<file path="config.mk">
export PLATFORM = ihp-sg13g2
export DESIGN_NAME = crc_mfsk_frame_link
export DESIGN_NICKNAME = d
export VERILOG_FILES = /design/src/rtl/crc_mfsk_frame_link_pkg.sv /design/src/rtl/crc_mfsk_frame_link_crc_calc.sv /design/src/rtl/crc_mfsk_frame_link.sv
export SDC_FILE = /design/constraint.sdc
export NUM_CORES = 1
export LEC_CHECK = 0
export BUFFER_PORTS_ARGS = -buffer_cell sg13g2_buf_4
export CAP_MARGIN = 25
export CELL_PAD_IN_SITES_DETAIL_PLACEMENT = 1
export CELL_PAD_IN_SITES_GLOBAL_PLACEMENT = 2
export CORE_AREA = 20 20 152 155
export CTS_CLUSTER_DIAMETER = 30
export DETAILED_ROUTE_END_ITERATION = 10
export DIE_AREA = 0 0 172 175
export GPL_ROUTABILITY_DRIVEN = 0
export HOLD_SLACK_MARGIN = 0.02
export PLACE_DENSITY_LB_ADDON = 0.08
export SETUP_SLACK_MARGIN = 0.15
export SLEW_MARGIN = 20
export SYNTH_ARGS = -nofsm -noshare
export SYNTH_HDL_FRONTEND = slang
export SYNTH_SLANG_ARGS = --single-unit
</file>
<file path="constraint.sdc">
create_clock -name sys_clk -period 1.6 [get_ports sys_clk]
set_clock_uncertainty 0.1 [all_clocks]
set_input_delay 0 -clock sys_clk [delete_from_list [all_inputs] [get_ports sys_clk]]
set_output_delay 0 -clock sys_clk [all_outputs]
set_load 0.02 [all_outputs]
</file>
<file path="src/rtl/crc_mfsk_frame_link_pkg.sv">
// Shared types and size helpers for the CRC framing / FSK symbol sequencing link.
package crc_fsk_pkg;

    typedef enum logic {
        TX_IDLE = 1'b0,
        TX_SEND = 1'b1
    } tx_state_t;

    typedef enum logic {
        RX_HUNT    = 1'b0,
        RX_COLLECT = 1'b1
    } rx_state_t;

    localparam logic [7:0] CRC_POLY_DEFAULT = 8'h07;

    function automatic int frame_w(input int data_w, input int crc_w);
        return data_w + crc_w;
    endfunction

    function automatic int n_sym(input int data_w, input int crc_w, input int sym_bits);
        return (data_w + crc_w) / sym_bits;
    endfunction

    // Width of a counter holding values 0..n-1.
    function automatic int cnt_w(input int n);
        return (n <= 2) ? 1 : $clog2(n);
    endfunction

endpackage

</file>
<file path="src/rtl/crc_mfsk_frame_link_crc_calc.sv">
// Combinational MSB-first CRC: remainder of data*x^CRC_W mod poly, init 0, no output XOR.
module crc_calc
    import crc_fsk_pkg::*;
#(
    parameter int               DATA_W   = 8,
    parameter int               CRC_W    = 8,
    parameter logic [CRC_W-1:0] CRC_POLY = CRC_W'(CRC_POLY_DEFAULT)
) (
    input  logic [DATA_W-1:0] data_i,
    output logic [CRC_W-1:0]  crc_o
);

    logic [CRC_W-1:0] crc_v;
    logic             fb;

    always_comb begin
        crc_v = '0;
        fb    = 1'b0;
        for (int i = DATA_W - 1; i >= 0; i--) begin
            fb    = crc_v[CRC_W-1] ^ data_i[i];
            crc_v = crc_v << 1;
            if (fb) begin
                crc_v = crc_v ^ CRC_POLY;
            end
        end
        crc_o = crc_v;
    end

endmodule

</file>
<file path="src/rtl/crc_mfsk_frame_link.sv">
// CRC framing engine: TX appends a CRC and sequences FSK symbols; RX reassembles and checks frames.
module crc_mfsk_frame_link
    import crc_fsk_pkg::*;
#(
    parameter int               DATA_W          = 8,
    parameter int               CRC_W           = 8,
    parameter logic [CRC_W-1:0] CRC_POLY        = CRC_W'(CRC_POLY_DEFAULT),
    parameter int               SYM_BITS        = 1,
    parameter int               SAMPLES_PER_SYM = 16
) (
    input  logic                sys_clk,
    input  logic                reset,
    input  logic                tx_valid,
    output logic                tx_ready,
    input  logic [DATA_W-1:0]   tx_data,
    output logic                tx_active,
    output logic                sym_strobe,
    output logic [SYM_BITS-1:0] tx_sym,
    input  logic                rx_sym_valid,
    input  logic [SYM_BITS-1:0] rx_sym,
    input  logic                rx_sof,
    output logic                rx_valid,
    output logic [DATA_W-1:0]   rx_data,
    output logic                rx_crc_ok,
    output logic [15:0]         rx_err_cnt
);

    localparam int FRAME_W = frame_w(DATA_W, CRC_W);
    localparam int N_SYM   = n_sym(DATA_W, CRC_W, SYM_BITS);
    localparam int SAMP_W  = cnt_w(SAMPLES_PER_SYM);
    localparam int SYMC_W  = cnt_w(N_SYM);
    localparam int RXC_W   = cnt_w(N_SYM + 1);

    // ---------------- TX ----------------
    tx_state_t           tx_state_q;
    logic [FRAME_W-1:0]  tx_shreg_q;
    logic [FRAME_W-1:0]  tx_shreg_d;
    logic [FRAME_W-1:0]  tx_code;
    logic [CRC_W-1:0]    tx_crc;
    logic [SAMP_W-1:0]   tx_samp_q;
    logic [SYMC_W-1:0]   tx_symc_q;
    logic                tx_strobe_q;
    logic [SYM_BITS-1:0] tx_sym_q;
    logic                tx_ready_q;
    logic                tx_samp_tc;
    logic                tx_last_sym;

    crc_calc #(
        .DATA_W  (DATA_W),
        .CRC_W   (CRC_W),
        .CRC_POLY(CRC_POLY)
    ) u_tx_crc (
        .data_i(tx_data),
        .crc_o (tx_crc)
    );

    assign tx_code     = {tx_data, tx_crc};
    assign tx_shreg_d  = tx_shreg_q << SYM_BITS;
    assign tx_samp_tc  = (tx_samp_q == SAMP_W'(SAMPLES_PER_SYM - 1));
    assign tx_last_sym = (tx_symc_q == SYMC_W'(N_SYM - 1));

    always_ff @(posedge sys_clk or negedge reset) begin
        if (!reset) begin
            tx_state_q  <= TX_IDLE;
            tx_shreg_q  <= '0;
            tx_samp_q   <= '0;
            tx_symc_q   <= '0;
            tx_strobe_q <= 1'b0;
            tx_sym_q    <= '0;
            tx_ready_q  <= 1'b1;
        end else begin
            case (tx_state_q)
                TX_IDLE: begin
                    tx_strobe_q <= 1'b0;
                    tx_sym_q    <= '0;
                    if (tx_valid && tx_ready_q) begin
                        tx_shreg_q  <= tx_code;
                        tx_samp_q   <= '0;
                        tx_symc_q   <= '0;
                        tx_strobe_q <= 1'b1;
                        tx_sym_q    <= tx_code[FRAME_W-1 -: SYM_BITS];
                        tx_ready_q  <= 1'b0;
                        tx_state_q  <= TX_SEND;
                    end
                end
                TX_SEND: begin
                    if (tx_samp_tc) begin
                        tx_samp_q <= '0;
                        if (tx_last_sym) begin
                            // The word just finished; a waiting word is taken on the IDLE cycle.
                            tx_strobe_q <= 1'b0;
                            tx_sym_q    <= '0;
                            tx_ready_q  <= 1'b1;
                            tx_state_q  <= TX_IDLE;
                        end else begin
                            tx_shreg_q  <= tx_shreg_d;
                            tx_symc_q   <= tx_symc_q + SYMC_W'(1);
                            tx_strobe_q <= 1'b1;
                            tx_sym_q    <= tx_shreg_d[FRAME_W-1 -: SYM_BITS];
                        end
                    end else begin
                        tx_samp_q   <= tx_samp_q + SAMP_W'(1);
                        tx_strobe_q <= 1'b0;
                    end
                end
                default: tx_state_q <= TX_IDLE;
            endcase
        end
    end

    assign tx_ready   = tx_ready_q;
    assign tx_active  = (tx_state_q == TX_SEND);
    assign sym_strobe = tx_strobe_q;
    assign tx_sym     = tx_sym_q;

    // ---------------- RX ----------------
    rx_state_t          rx_state_q;
    logic [FRAME_W-1:0] rx_shreg_q;
    logic [FRAME_W-1:0] rx_frame_d;
    logic [RXC_W-1:0]   rx_cnt_q;
    logic [RXC_W-1:0]   rx_cnt_d;
    logic               rx_take;
    logic               rx_done;
    logic [DATA_W-1:0]  rx_payload_d;
    logic [CRC_W-1:0]   rx_crc;
    logic               rx_match;
    logic               rx_valid_q;
    logic [DATA_W-1:0]  rx_data_q;
    logic               rx_ok_q;
    logic [15:0]        rx_err_q;

    // An SOF symbol always restarts the frame, whether hunting or mid-collect.
    always_comb begin
        rx_take    = rx_sym_valid && (rx_sof || (rx_state_q == RX_COLLECT));
        rx_frame_d = rx_sof ? FRAME_W'(rx_sym) : ((rx_shreg_q << SYM_BITS) | FRAME_W'(rx_sym));
        rx_cnt_d   = rx_sof ? RXC_W'(1) : (rx_cnt_q + RXC_W'(1));
        rx_done    = rx_take && (rx_cnt_d == RXC_W'(N_SYM));
    end

    assign rx_payload_d = rx_frame_d[FRAME_W-1 -: DATA_W];

    crc_calc #(
        .DATA_W  (DATA_W),
        .CRC_W   (CRC_W),
        .CRC_POLY(CRC_POLY)
    ) u_rx_crc (
        .data_i(rx_payload_d),
        .crc_o (rx_crc)
    );

    assign rx_match = (rx_crc == rx_frame_d[CRC_W-1:0]);

    always_ff @(posedge sys_clk or negedge reset) begin
        if (!reset) begin
            rx_state_q <= RX_HUNT;
            rx_shreg_q <= '0;
            rx_cnt_q   <= '0;
            rx_valid_q <= 1'b0;
            rx_data_q  <= '0;
            rx_ok_q    <= 1'b0;
            rx_err_q   <= '0;
        end else begin
            rx_valid_q <= 1'b0;
            if (rx_take) begin
                if (rx_done) begin
                    rx_state_q <= RX_HUNT;
                    rx_shreg_q <= '0;
                    rx_cnt_q   <= '0;
                    rx_valid_q <= 1'b1;
                    rx_data_q  <= rx_payload_d;
                    rx_ok_q    <= rx_match;
                    if (!rx_match && (rx_err_q != 16'hFFFF)) begin
                        rx_err_q <= rx_err_q + 16'd1;
                    end
                end else begin
                    rx_state_q <= RX_COLLECT;
                    rx_shreg_q <= rx_frame_d;
                    rx_cnt_q   <= rx_cnt_d;
                end
            end
        end
    end

    assign rx_valid   = rx_valid_q;
    assign rx_data    = rx_data_q;
    assign rx_crc_ok  = rx_ok_q;
    assign rx_err_cnt = rx_err_q;

endmodule

</file>
==> impl_summary.log, run 1 <==
INFO  metric result_of_the_run = finished with violations
INFO  metric failing_checks = max-fanout violations
INFO  metric ir_drop = 3.50 mV
INFO  metric seqPwrFrac = 63.3%
INFO  metric ctsHtreeMaxLevel = 4
INFO  metric cts-root-buf = buf_4
INFO  metric ant_nets = 0
INFO  metric fmax = 695 MHz
INFO  metric ys_warn_count = 1
INFO  metric vias = 3020
INFO  metric hold_path_startpoint = tx_valid
INFO  metric cts_num_sinks = 74
INFO  metric initial_antenna_violation_count = 0
INFO  metric placementRows = 35
INFO  metric n_tap_cell = 0
INFO  metric routedLengthmetal2 = 7.27 mm
INFO  metric grt-ovfl-total = 0
INFO  metric power.density = 487 nW/um^2
INFO  metric avgSynthCellArea = 17.3 um^2
INFO  metric total_switching_power = 0.647 mW
INFO  metric tightest_slew = 0.273 ns
INFO  metric timing_worst_setup_path_type = reg2reg
INFO  metric relative_slew_slack = 89.1%
INFO  metric routedWlPerCell = 24.8 um
INFO  metric power.combinational.fraction = 5.7%
INFO  metric hold_path_class = in2reg
INFO  metric final_common_cell = dfrbpq_1
INFO  metric layout.core_utilization = 48.0%
INFO  metric layout_min_cycle_time = 1.44 ns
INFO  metric critical_path.max_stage_delay = 0.22 ns
INFO  metric power_frac_clock = 31.0%
INFO  metric floorplan.initialDensity = 38.2%
INFO  metric io_buffers = 43
INFO  metric non_filler_cells_in_the_finished_layout = 517
INFO  metric die_height = 175 um
INFO  metric grt_pass1_wl = 21.0 mm
INFO  metric fin_crit_sh = 89.9%
INFO  metric layout-drive-gt1-share = 18.0%
INFO  metric dr_wl_metal3 = 5.50 mm
INFO  metric rr_endpoint = rx_err_cnt[12]
INFO  metric most-common-layout-cells = dfrbpq_1, buf_1, buf_4, o21ai_1, nand2_1
INFO  metric grt_usage = 6.10%
INFO  metric report.final.hold_viol_count = 0
INFO  metric die_width = 172 um
INFO  metric cts_tree = built
INFO  metric power.leakage = 573 nW
INFO  metric critPathArrivalTime = 1.55 ns
INFO  metric area_overhead_vs_synth = 25.7%
INFO  metric reg2regPathDepth = 9
INFO  metric timing_max_transition_violations_final = 0
INFO  metric worst-path-buf-inv = 3
INFO  metric worstSetupEndpointType = flop
INFO  metric fanout_violations = 1
INFO  metric flip_flop_and_latch_count_after_synthesis = 74
INFO  metric first_iteration_detailed_routing_drc_count = 101
INFO  metric route.detailed.drc = 0
INFO  metric core_area = 17400 um^2
INFO  metric crit_slowest_cell = dfrbpq_1
INFO  metric required_time_reported_for_the_critical_path_endpoint = 1.71 ns
INFO  metric critPathMostFrequentCell = buf_1
INFO  metric min_delay_path_depth = 4
INFO  metric setup-violations-final = 0
INFO  metric drt_wl_total = 12.8 mm
INFO  metric floorplan.io_pins = 44
INFO  metric critical_path.max_fanout = 7
INFO  metric critical_path.startpoint_type = flop
INFO  metric maxCapViolCount = 0
INFO  metric avgViaCountPerCell = 5.84
INFO  metric cts-root-to-sink-buffers = 2
INFO  metric crit_path_cell_trace = and4_2 > nand4_1 > buf_1 > nand3_1 > buf_1 > a21oi_1 > buf_2 > o21ai_1 > xnor2_1
INFO  metric syn-cell-area = 6640 um^2
INFO  metric post_synth_num_cell_types = 25
INFO  metric regToRegSetupSlack = 0.16 ns
INFO  metric topRoutingLayerUsed = Metal4
INFO  metric final.setup.tns = 0 ns
INFO  metric path_clk_slew = 0.03 ns
INFO  metric timing.critical_path.max_delay_family = simple AND/OR/NAND/NOR gates
INFO  metric synthCells = 385
INFO  metric nNetsFinal = 527
INFO  metric hold_end = tx_ready
INFO  metric antenna_cells_inserted = 0
INFO  metric wl_metal4 = 59 um
INFO  metric yosysSeqAreaShare = 54.6%
INFO  metric detailedRoute.firstPassIterationCount = 4
INFO  metric first_global_vias = 3347
INFO  metric cts_buffers = 17
INFO  metric post-dp-hpwl = 9.50 mm
INFO  metric clk-insertion-delay-late = 0.33 ns
INFO  metric crit-reg2reg-launch = rx_err_cnt[9]
INFO  metric dp_cells = 454
INFO  metric synth_top_flop_cell = dfrbpq_1
INFO  metric pin_count_of_the_biggest_net_entering_global_routing = 17
INFO  metric die-area = 30100 um^2
INFO  metric rsz0062_at_grt = true
INFO  metric power.switching_fraction = 15.9%
INFO  metric post-layout-total-power = 4.07 mW
INFO  metric cellInternalPower = 3.42 mW
INFO  metric syn_nets = 399
worst min-delay path: cells and delay by family:
kind	cells	cell delay (ns)
compound gates	2	0.10
buf+inv	2	0.44
registers in the layout, summed over array words and instances (netlist names):
| signal | count |
|---|---|
| rx_err_cnt | 16 |
| rx_shreg_q | 15 |
| tx_shreg_q | 15 |
| rx_data | 8 |
| rx_cnt_q | 5 |
| tx_samp_q | 4 |
| tx_symc_q | 4 |
| rx_crc_ok | 1 |
| rx_state_q | 1 |
| rx_valid | 1 |
| sym_strobe | 1 |
| tx_active | 1 |
| tx_ready | 1 |
| tx_sym | 1 |
timing repair:
item / 4_1_cts / 5_1_grt
setup buffers: 13 / 13
hold buffers: 14 / 0
pin swaps: 12 / 17
gates resized for setup: 13 / 11
endpoints found under the hold margin: 51 / 0
endpoints found under the setup margin: 14 / 31
area by class of cell:
type / count / area [um^2]
Clock buffer: 17 / 392
Clock inverter: 6 / 32.7
Fill cell: 1167 / 9050
Inverter: 34 / 198
Multi-Input combinational cell: 261 / 2710
Sequential cell: 74 / 3640
Timing Repair Buffer: 125 / 1380
metal layers:
| layer | track usage [%] | vias up |
|---|---|---|
| Metal1 | - | 1632 |
| Metal2 | 15.5 | 1379 |
| Metal3 | 9.53 | 9 |
| Metal4 | 0 | 0 |
| Metal5 | 0 | - |
through the flow:
stage / hold WS [ns] / area (um^2) / setup slack (ns)
after CTS: 0.133 / 8230 / 0.151
after global routing: 0.139 / 8350 / 0.0150
after detailed placement: 0.0928 / 7440 / -0.0333
final: 0.149 / 8350 / 0.162
after floorplan: -0.00299 / 6640 / 0.136
after global placement: 0.0896 / 7440 / 0.00155
worst max-delay path by stage:
stage	from	endpoint	slack, ns	cells past startpoint
final	rx_err_cnt[9]	rx_err_cnt[12]	0.16	9
after global routing	rx_cnt_q[2]	rx_err_cnt[12]	0.01	10
after CTS	rx_shreg_q[8]	rx_err_cnt[13]	0.15	8
after detailed placement	rx_shreg_q[8]	rx_err_cnt[1]	-0.03	6
after global placement	rx_shreg_q[8]	rx_err_cnt[3]	0.002	6
after floorplan	rx_err_cnt[2]	rx_err_cnt[8]	0.14	6
synth_stat cells, types with 7 or more instances:
| library cell | instances | area, um^2 |
|---|---|---|
| dfrbpq_1 | 74 | 3630 |
| o21ai_1 | 44 | 399 |
| nand2_1 | 40 | 290 |
| inv_1 | 33 | 180 |
| a21oi_1 | 30 | 272 |
| xnor2_1 | 30 | 435 |
| a22oi_1 | 22 | 239 |
| nor2_1 | 19 | 138 |
| and2_1 | 15 | 136 |
| xor2_1 | 13 | 189 |
| buf_1 | 10 | 72.6 |
| mux2_1 | 7 | 127 |
| nand3_1 | 7 | 63.5 |
power by group through the flow:
stage	Sequential [mW]	Combinational, mW	Clock, mW
2_1_floorplan	2.60	0.0925	0
3_3_place_gp	2.59	0.193	0
3_5_place_dp	2.60	0.199	0
4_1_cts	2.57	0.225	1.30
5_1_grt	2.58	0.262	1.38
6_report	2.57	0.233	1.26
cell families (layout without fill, tap and decap cells):
family | after synthesis | after routing | synth area share [%]
and+or+nand+nor | 110 | 110 | 14.3
AOI/OAI and AO/OA | 101 | 101 | 14.8
DFF | 74 | 74 | 54.6
buffers and inverters | 50 | 182 | 5.05
xor gates and xnor gates | 43 | 43 | 9.39
muxes | 7 | 7 | 1.91
Power figures use the tool's default switching activity.
==> run 2, diff against run 1 <==
Settings changed: CORE_AREA 20 20 152 155 to 20 20 151 154, DIE_AREA 0 0 172 175 to 0 0 171 174, SYNTH_HIERARCHICAL set to 1.
==> run 2 against run 1 <==
Effect of this change: the run ends with max-fanout violations, negative setup slack unresolved; wire length is 3.4% higher; maximum frequency is 24% lower; clock-buffer cell count is 9 higher; non-clock buffer count is 10 higher; highest routed layer unchanged; sequential cell count stayed put; via count is 1.6% higher; critical endpoint is now rx_err_cnt[8]; synthesized cell count is 0.78% higher; final cell count is 3.5% higher; clock power is 9% higher.
==> impl_summary.log, run 2 <==
INFO  metric result_of_the_run = finished with violations
INFO  metric failing_checks = max-fanout violations, negative setup slack
INFO  metric regToRegSetupSlack = -0.30 ns
INFO  metric layout.core_utilization = 51.8%
INFO  metric synth.most_common_cell = dfrbpq_1
INFO  metric synth_area_leaders = dfrbpq_1, xnor2_1, o21ai_1, nand2_1, mux2_1
INFO  metric drt_wl_total = 13.3 mm
INFO  metric synth_mux_area_share = 3.23%
INFO  metric area_overhead_vs_synth = 28.9%
INFO  metric reg_area = 3630 um^2
INFO  metric post_synth_xor_area_fraction = 9.48%
INFO  metric post_synth_num_cell_types = 26
INFO  metric initial_antenna_violation_count = 0
INFO  metric worst_setup_slack_after_layout = -0.301 ns
INFO  metric reg2regPathDepth = 12
INFO  metric routedWlPerCell = 24.8 um
INFO  metric pin_count_of_the_biggest_net_entering_global_routing = 17
INFO  metric post-dp-hpwl = 9.81 mm
INFO  metric synth_comb_area_leader = simple AND/OR/NAND/NOR gates
INFO  metric critical_path.max_fanout = 8
INFO  metric floorplan.io_pins = 44
INFO  metric floorplan.initialDensity = 40.2%
INFO  metric setup-violations-final = 17
INFO  metric critPathMostFrequentCell = xnor2_1
INFO  metric cts-root-to-sink-buffers = 2
INFO  metric die-area = 29800 um^2
INFO  metric post-place-ws = -0.301 ns
INFO  metric synth_top_area_cell = dfrbpq_1
INFO  metric synth_top_flop_cell = dfrbpq_1
INFO  metric die_height = 174 um
INFO  metric ir_drop = 3.77 mV
INFO  metric ctsHtreeMaxLevel = 4
INFO  metric power.leakage = 512 nW
INFO  metric fanout_violations = 1
INFO  metric synth_simple_gate_area_share = 17.5%
INFO  metric synth_top_cell_area_share = 53.8%
INFO  metric cts-root-buf = buf_4
INFO  metric ant_nets = 0
INFO  metric n_tap_cell = 0
INFO  metric crit-reg2reg-launch = rx_shreg_q[12]
INFO  metric yosysSeqAreaShare = 53.8%
INFO  metric postPlaceCellArea = 7820 um^2
INFO  metric critical_path.max_stage_delay = 0.21 ns
INFO  metric critical_path.startpoint = rx_shreg_q[12]
INFO  metric yosys-top-cells-count = dfrbpq_1, nand2_1, o21ai_1, xnor2_1, inv_1
INFO  metric core_area = 16800 um^2
INFO  metric nNetsFinal = 536
INFO  metric tightest_slew = 0.293 ns
INFO  metric first_global_vias = 3343
INFO  metric detailedRoute.firstPassIterationCount = 4
INFO  metric cts_buffers = 17
INFO  metric placementRows = 34
INFO  metric grt-ovfl-total = 0
INFO  metric route.detailed.drc = 0
INFO  metric cts_num_sinks = 74
INFO  metric clk-insertion-delay-late = 0.34 ns
INFO  metric grt_pass1_wl = 21.7 mm
INFO  metric critPathArrivalTime = 2.01 ns
INFO  metric rr_endpoint = rx_err_cnt[8]
INFO  metric relative_slew_slack = 88.3%
INFO  metric fillerInstances = 1120
INFO  metric post-layout-total-power = 4.38 mW
INFO  metric die_width = 171 um
INFO  metric finalInstanceArea = 8690 um^2
INFO  metric rsz0062_at_grt = true
INFO  metric syn_nets = 402
INFO  metric final_common_cell = dfrbpq_1
INFO  metric required_time_reported_for_the_critical_path_endpoint = 1.71 ns
INFO  metric avgSynthCellArea = 17.4 um^2
INFO  metric area_fraction_in_compound_gates_after_synthesis = 11.2%
INFO  metric antenna_cells_inserted = 0
INFO  metric report.final.hold_viol_count = 0
INFO  metric timing_worst_setup_path_type = reg2reg
INFO  metric maxCapViolCount = 0
INFO  metric critical_path.startpoint_type = flop
INFO  metric avgViaCountPerCell = 5.73
INFO  metric hold_path_class = in2reg
INFO  metric most-common-layout-cells = dfrbpq_1, buf_1, buf_4, inv_1, nand2_1
INFO  metric vias = 3068
INFO  metric io_buffers = 43
INFO  metric ys_warn_count = 5
INFO  metric crit_slowest_cell = a221oi_1
INFO  metric grt_usage = 6.32%
INFO  metric worstSetupEndpointType = flop
INFO  metric flip_flop_and_latch_count_after_synthesis = 74
INFO  metric power.density = 504 nW/um^2
INFO  metric first_iteration_detailed_routing_drc_count = 139
INFO  metric min_delay_path_depth = 5
INFO  metric crit_path_cell_trace = nor2b_2 > xnor2_1 > xnor2_1 > buf_2 > nor4_2 > nand2b_1 > nand4_1 > a221oi_1 > buf_2 > buf_8 > nand3b_1 > xnor2_1
INFO  metric timing_max_transition_violations_final = 0
INFO  metric largest_register_ff_count = 16
INFO  metric worstSetupEndpoint = rx_err_cnt[8]
INFO  metric syn-cell-area = 6740 um^2
INFO  metric path_clk_slew = 0.03 ns
INFO  metric fmax = 526 MHz
INFO  metric multi_input_comb_area = 2860 um^2
INFO  metric layout-drive-gt1-share = 18.7%
INFO  metric fin_crit_sh = 119%
INFO  metric cts_tree = built
INFO  metric layout_min_cycle_time = 1.90 ns
INFO  metric synthCells = 388
## run 2: cell types whose count changed after synthesis, moves of 5 or more
cell / before / now
o21ai_1: 44 / 31
nand2b_1: 2 / 12
nor2b_1: 4 / 14
a21oi_1: 30 / 22
buf_1: 10 / 18
nand2_1: 40 / 34
mux2_1: 7 / 12
## run 2: routing by layer
metal | global-route usage (%) | routed length, um | up-vias
Metal3 | 9.55 | 5690 | 23
Metal4 | 0 | 94 | 0
Metal2 | 16.4 | 7480 | 1402
Metal5 | 0 | 0 | -
Metal1 | - | - | 1643
## run 2: power by group
group	switching (mW)	internal [mW]	total, mW
clock network	0.546	0.828	1.37
registers	0.0455	2.61	2.65
logic	0.186	0.166	0.352
total	0.777	3.60	4.38
## run 2: worst min-delay path by stage
| stage | from | endpoint | slack, ns |
|---|---|---|---|
| 3_3_place_gp | rx_sym_valid | rx_cnt_q[4] | 0.06 |
| 5_1_grt | rx_sym_valid | rx_cnt_q[4] | 0.07 |
| 3_5_place_dp | rx_sym_valid | rx_cnt_q[4] | 0.06 |
| 6_report | rx_sof | rx_cnt_q[4] | 0.06 |
| 4_1_cts | rx_sof | rx_cnt_q[4] | 0.05 |
| 2_1_floorplan | rx_sym_valid | rx_cnt_q[4] | -0.03 |
## run 2: cells by family (layout without fill, tap and decap cells)
kind of cell	Yosys count	count (layout)
DFF	74	74
buffers and inverters	50	197
muxes	12	12
and+or+nand+nor	131	131
AOI/OAI and AO/OA	77	77
xor gates and xnor gates	44	44
## run 2: repair_timing
item,4_1_cts,5_1_grt
setup buffers,4,6
resized for setup,5,10
hold buffers,15,0
setup endpoints to repair,35,49
pin swaps,6,17
endpoints found under the hold margin,45,0
## run 2: through the flow
stage / instances / setup TNS [ns] / hold WS [ns]
6_report: 535 / -4.31 / 0.0590
5_1_grt: 535 / -6.83 / 0.0743
4_1_cts: 529 / -3.52 / 0.0482
3_5_place_dp: 478 / -4.35 / 0.0611
3_3_place_gp: 478 / -3.41 / 0.0587
2_1_floorplan: 388 / -0.634 / -0.0291
## run 2: final cells by class
class,instances,area share [%]
Inverter,30,1.88
Clock inverter,6,0.376
Sequential cell,74,41.8
Multi-Input combinational cell,264,33.0
Timing Repair Buffer,135,17.7
Clock buffer,26,5.26
## run 2: worst max-delay path: cells and delay by family (launching register included)
family | cells | cell delay (ns)
XOR/XNOR | 3 | 0.35
flip-flops | 1 | 0.19
AND/OR/NAND/NOR | 5 | 0.60
buffers and inverters | 3 | 0.34
AO/OA/AOI/OAI | 1 | 0.21
==> run 3, diff against run 2 <==
Settings changed: CORE_AREA 20 20 151 154 to 20 20 150 153, CTS_BUF_LIST set to sg13g2_buf_4, DIE_AREA 0 0 171 174 to 0 0 170 173.
==> run 3 against run 2 <==
Effect of this change: the run still ends with max-fanout violations, negative setup slack unresolved; register-to-register slack worse by 0.04 ns; combinational power is 5% lower; sequential cell count stayed put; first-iteration DRC count is 21% lower; non-clock buffer count is 6 higher.
==> impl_summary.log, run 3 (synthesis results as in run 2) <==
INFO  metric result_of_the_run = finished with violations
INFO  metric failing_checks = max-fanout violations, negative setup slack
INFO  metric floorplan.io_pins = 44
INFO  metric timing_max_transition_violations_final = 0
INFO  metric tightest_slew = 0.477 ns
INFO  metric maxCapViolCount = 0
INFO  metric critPathArrivalTime = 2.01 ns
INFO  metric dr_wl_metal3 = 5.74 mm
INFO  metric die-area = 29400 um^2
INFO  metric dp_cells = 478
INFO  metric timing_worst_setup_path_type = reg2reg
INFO  metric clk-insertion-delay-late = 0.29 ns
INFO  metric most-common-layout-cells = dfrbpq_1, buf_1, buf_4, inv_1, nand2_1
INFO  metric pin_count_of_the_biggest_net_entering_global_routing = 17
INFO  metric worst_setup_slack_after_layout = -0.340 ns
INFO  metric min_delay_path_depth = 5
INFO  metric cts_buffers = 17
INFO  metric worstSetupEndpointType = flop
INFO  metric floorplan.initialDensity = 40.5%
INFO  metric cts_tree = built
INFO  metric n_tap_cell = 0
INFO  metric avgViaCountPerCell = 5.68
INFO  metric setup-violations-final = 17
INFO  metric routedWlPerCell = 23.7 um
INFO  metric report.final.hold_viol_count = 0
INFO  metric layout.core_utilization = 51.1%
INFO  metric layout-drive-gt1-share = 17.8%
INFO  metric die_height = 173 um
INFO  metric reg2regPathDepth = 16
INFO  metric cts-root-to-sink-buffers = 2
INFO  metric post-layout-total-power = 3.86 mW
INFO  metric grt-ovfl-total = 0
INFO  metric ant_nets = 0
INFO  metric layout_min_cycle_time = 1.94 ns
INFO  metric fmax = 516 MHz
INFO  metric cts_num_sinks = 74
INFO  metric fin_crit_sh = 121%
INFO  metric power.density = 453 nW/um^2
INFO  metric vias = 3065
INFO  metric critical_path.max_fanout = 3
INFO  metric die_width = 170 um
INFO  metric non_filler_cells_in_the_finished_layout = 540
INFO  metric largest_register_ff_count = 16
INFO  metric path_clk_slew = 0.04 ns
INFO  metric hold_path_class = in2reg
INFO  metric initial_antenna_violation_count = 0
INFO  metric cts-root-buf = buf_4
INFO  metric first_iteration_detailed_routing_drc_count = 110
INFO  metric grt_usage = 6.04%
INFO  metric relative_slew_slack = 81.0%
INFO  metric placementRows = 34
INFO  metric nNetsFinal = 542
INFO  metric final_common_cell = dfrbpq_1
INFO  metric detailedRoute.firstPassIterationCount = 4
INFO  metric area_overhead_vs_synth = 26.4%
INFO  metric ctsHtreeMaxLevel = 4
INFO  metric rsz0062_at_grt = true
INFO  metric ir_drop = 4.38 mV
INFO  metric antenna_cells_inserted = 0
INFO  metric grt_pass1_wl = 20.6 mm
INFO  metric fanout_violations = 1
INFO  metric core_area = 16700 um^2
INFO  metric power.leakage = 505 nW
INFO  metric wl_metal4 = 77 um
INFO  metric routedLengthmetal2 = 6.99 mm
INFO  metric required_time_reported_for_the_critical_path_endpoint = 1.67 ns
INFO  metric fillerInstances = 1124
INFO  metric critical_path.startpoint_type = flop
INFO  metric first_global_vias = 3307
INFO  metric post-dp-hpwl = 9.26 mm
INFO  metric io_buffers = 43
INFO  metric drt_wl_total = 12.8 mm
INFO  metric route.detailed.drc = 0
INFO  metric topRoutingLayerUsed = Metal5
INFO  metric final.setup.tns = -4.72 ns
[run 3: final timing paths]
kind / to / slack, ns / from
max: rx_crc_ok / -0.34 / rx_shreg_q[13]
min: rx_cnt_q[4] / 0.11 / rx_sof
max reg2reg: rx_crc_ok / -0.34 / rx_shreg_q[13]
min reg2reg: rx_cnt_q[4] / 0.19 / rx_cnt_q[4]
max in group asynchronous: sym_strobe / 0.63 / reset
min in group asynchronous: rx_err_cnt[6] / 0.20 / reset
[run 3: what timing repair did]
action | in CTS | in global routing
hold buffers | 14 | 0
setup endpoints to repair | 31 | 51
setup buffers | 12 | 5
hold endpoints to repair | 40 | 0
pin swaps | 7 | 3
resized for setup | 9 | 3
[run 3: power by group]
group          switching (mW)  total (mW)  internal (mW)
Combinational           0.175       0.336          0.161
Clock                   0.454       0.868          0.413
Sequential             0.0494        2.65           2.60
Total                   0.679        3.86           3.18
[run 3: stage by stage]
stage / setup WS [ns] / cell area [um^2] / hold slack [ns]
final: -0.340 / 8520 / 0.106
after global routing: -0.491 / 8520 / 0.116
after global placement: -0.271 / 7790 / 0.0630
after CTS: -0.291 / 8480 / 0.0740
after floorplan: -0.0840 / 6800 / -0.0291
after detailed placement: -0.289 / 7790 / 0.0624
[run 3: final cells by class]
cell class	count	area, um^2	share of cell area, %
Clock inverter	14	76.2	0.895
Inverter	30	163	1.92
Clock buffer	17	247	2.90
Multi-Input combinational cell	264	2860	33.5
Timing Repair Buffer	141	1540	18.1
Sequential cell	74	3630	42.6
[run 3: routing by layer]
layer | up-vias | GRT usage, %
Metal2 | 1383 | 14.7
Metal5 | - | 0
Metal4 | 2 | 0
Metal3 | 21 | 9.90
Metal1 | 1659 | -
[run 3: critical path, stage by stage (launching register included)]
cell and delay, ns:
dfrbpq_2 0.19, nor2b_2 0.12, buf_2 0.09, xnor2_1 0.11, xnor2_1 0.13, buf_1 0.11, nor4_2 0.08, nand2b_1 0.09
nand4_1 0.13, buf_1 0.11, buf_1 0.06, buf_1 0.07, buf_1 0.07, buf_1 0.07, buf_1 0.07, a221oi_1 0.10
mux2_1 0.13
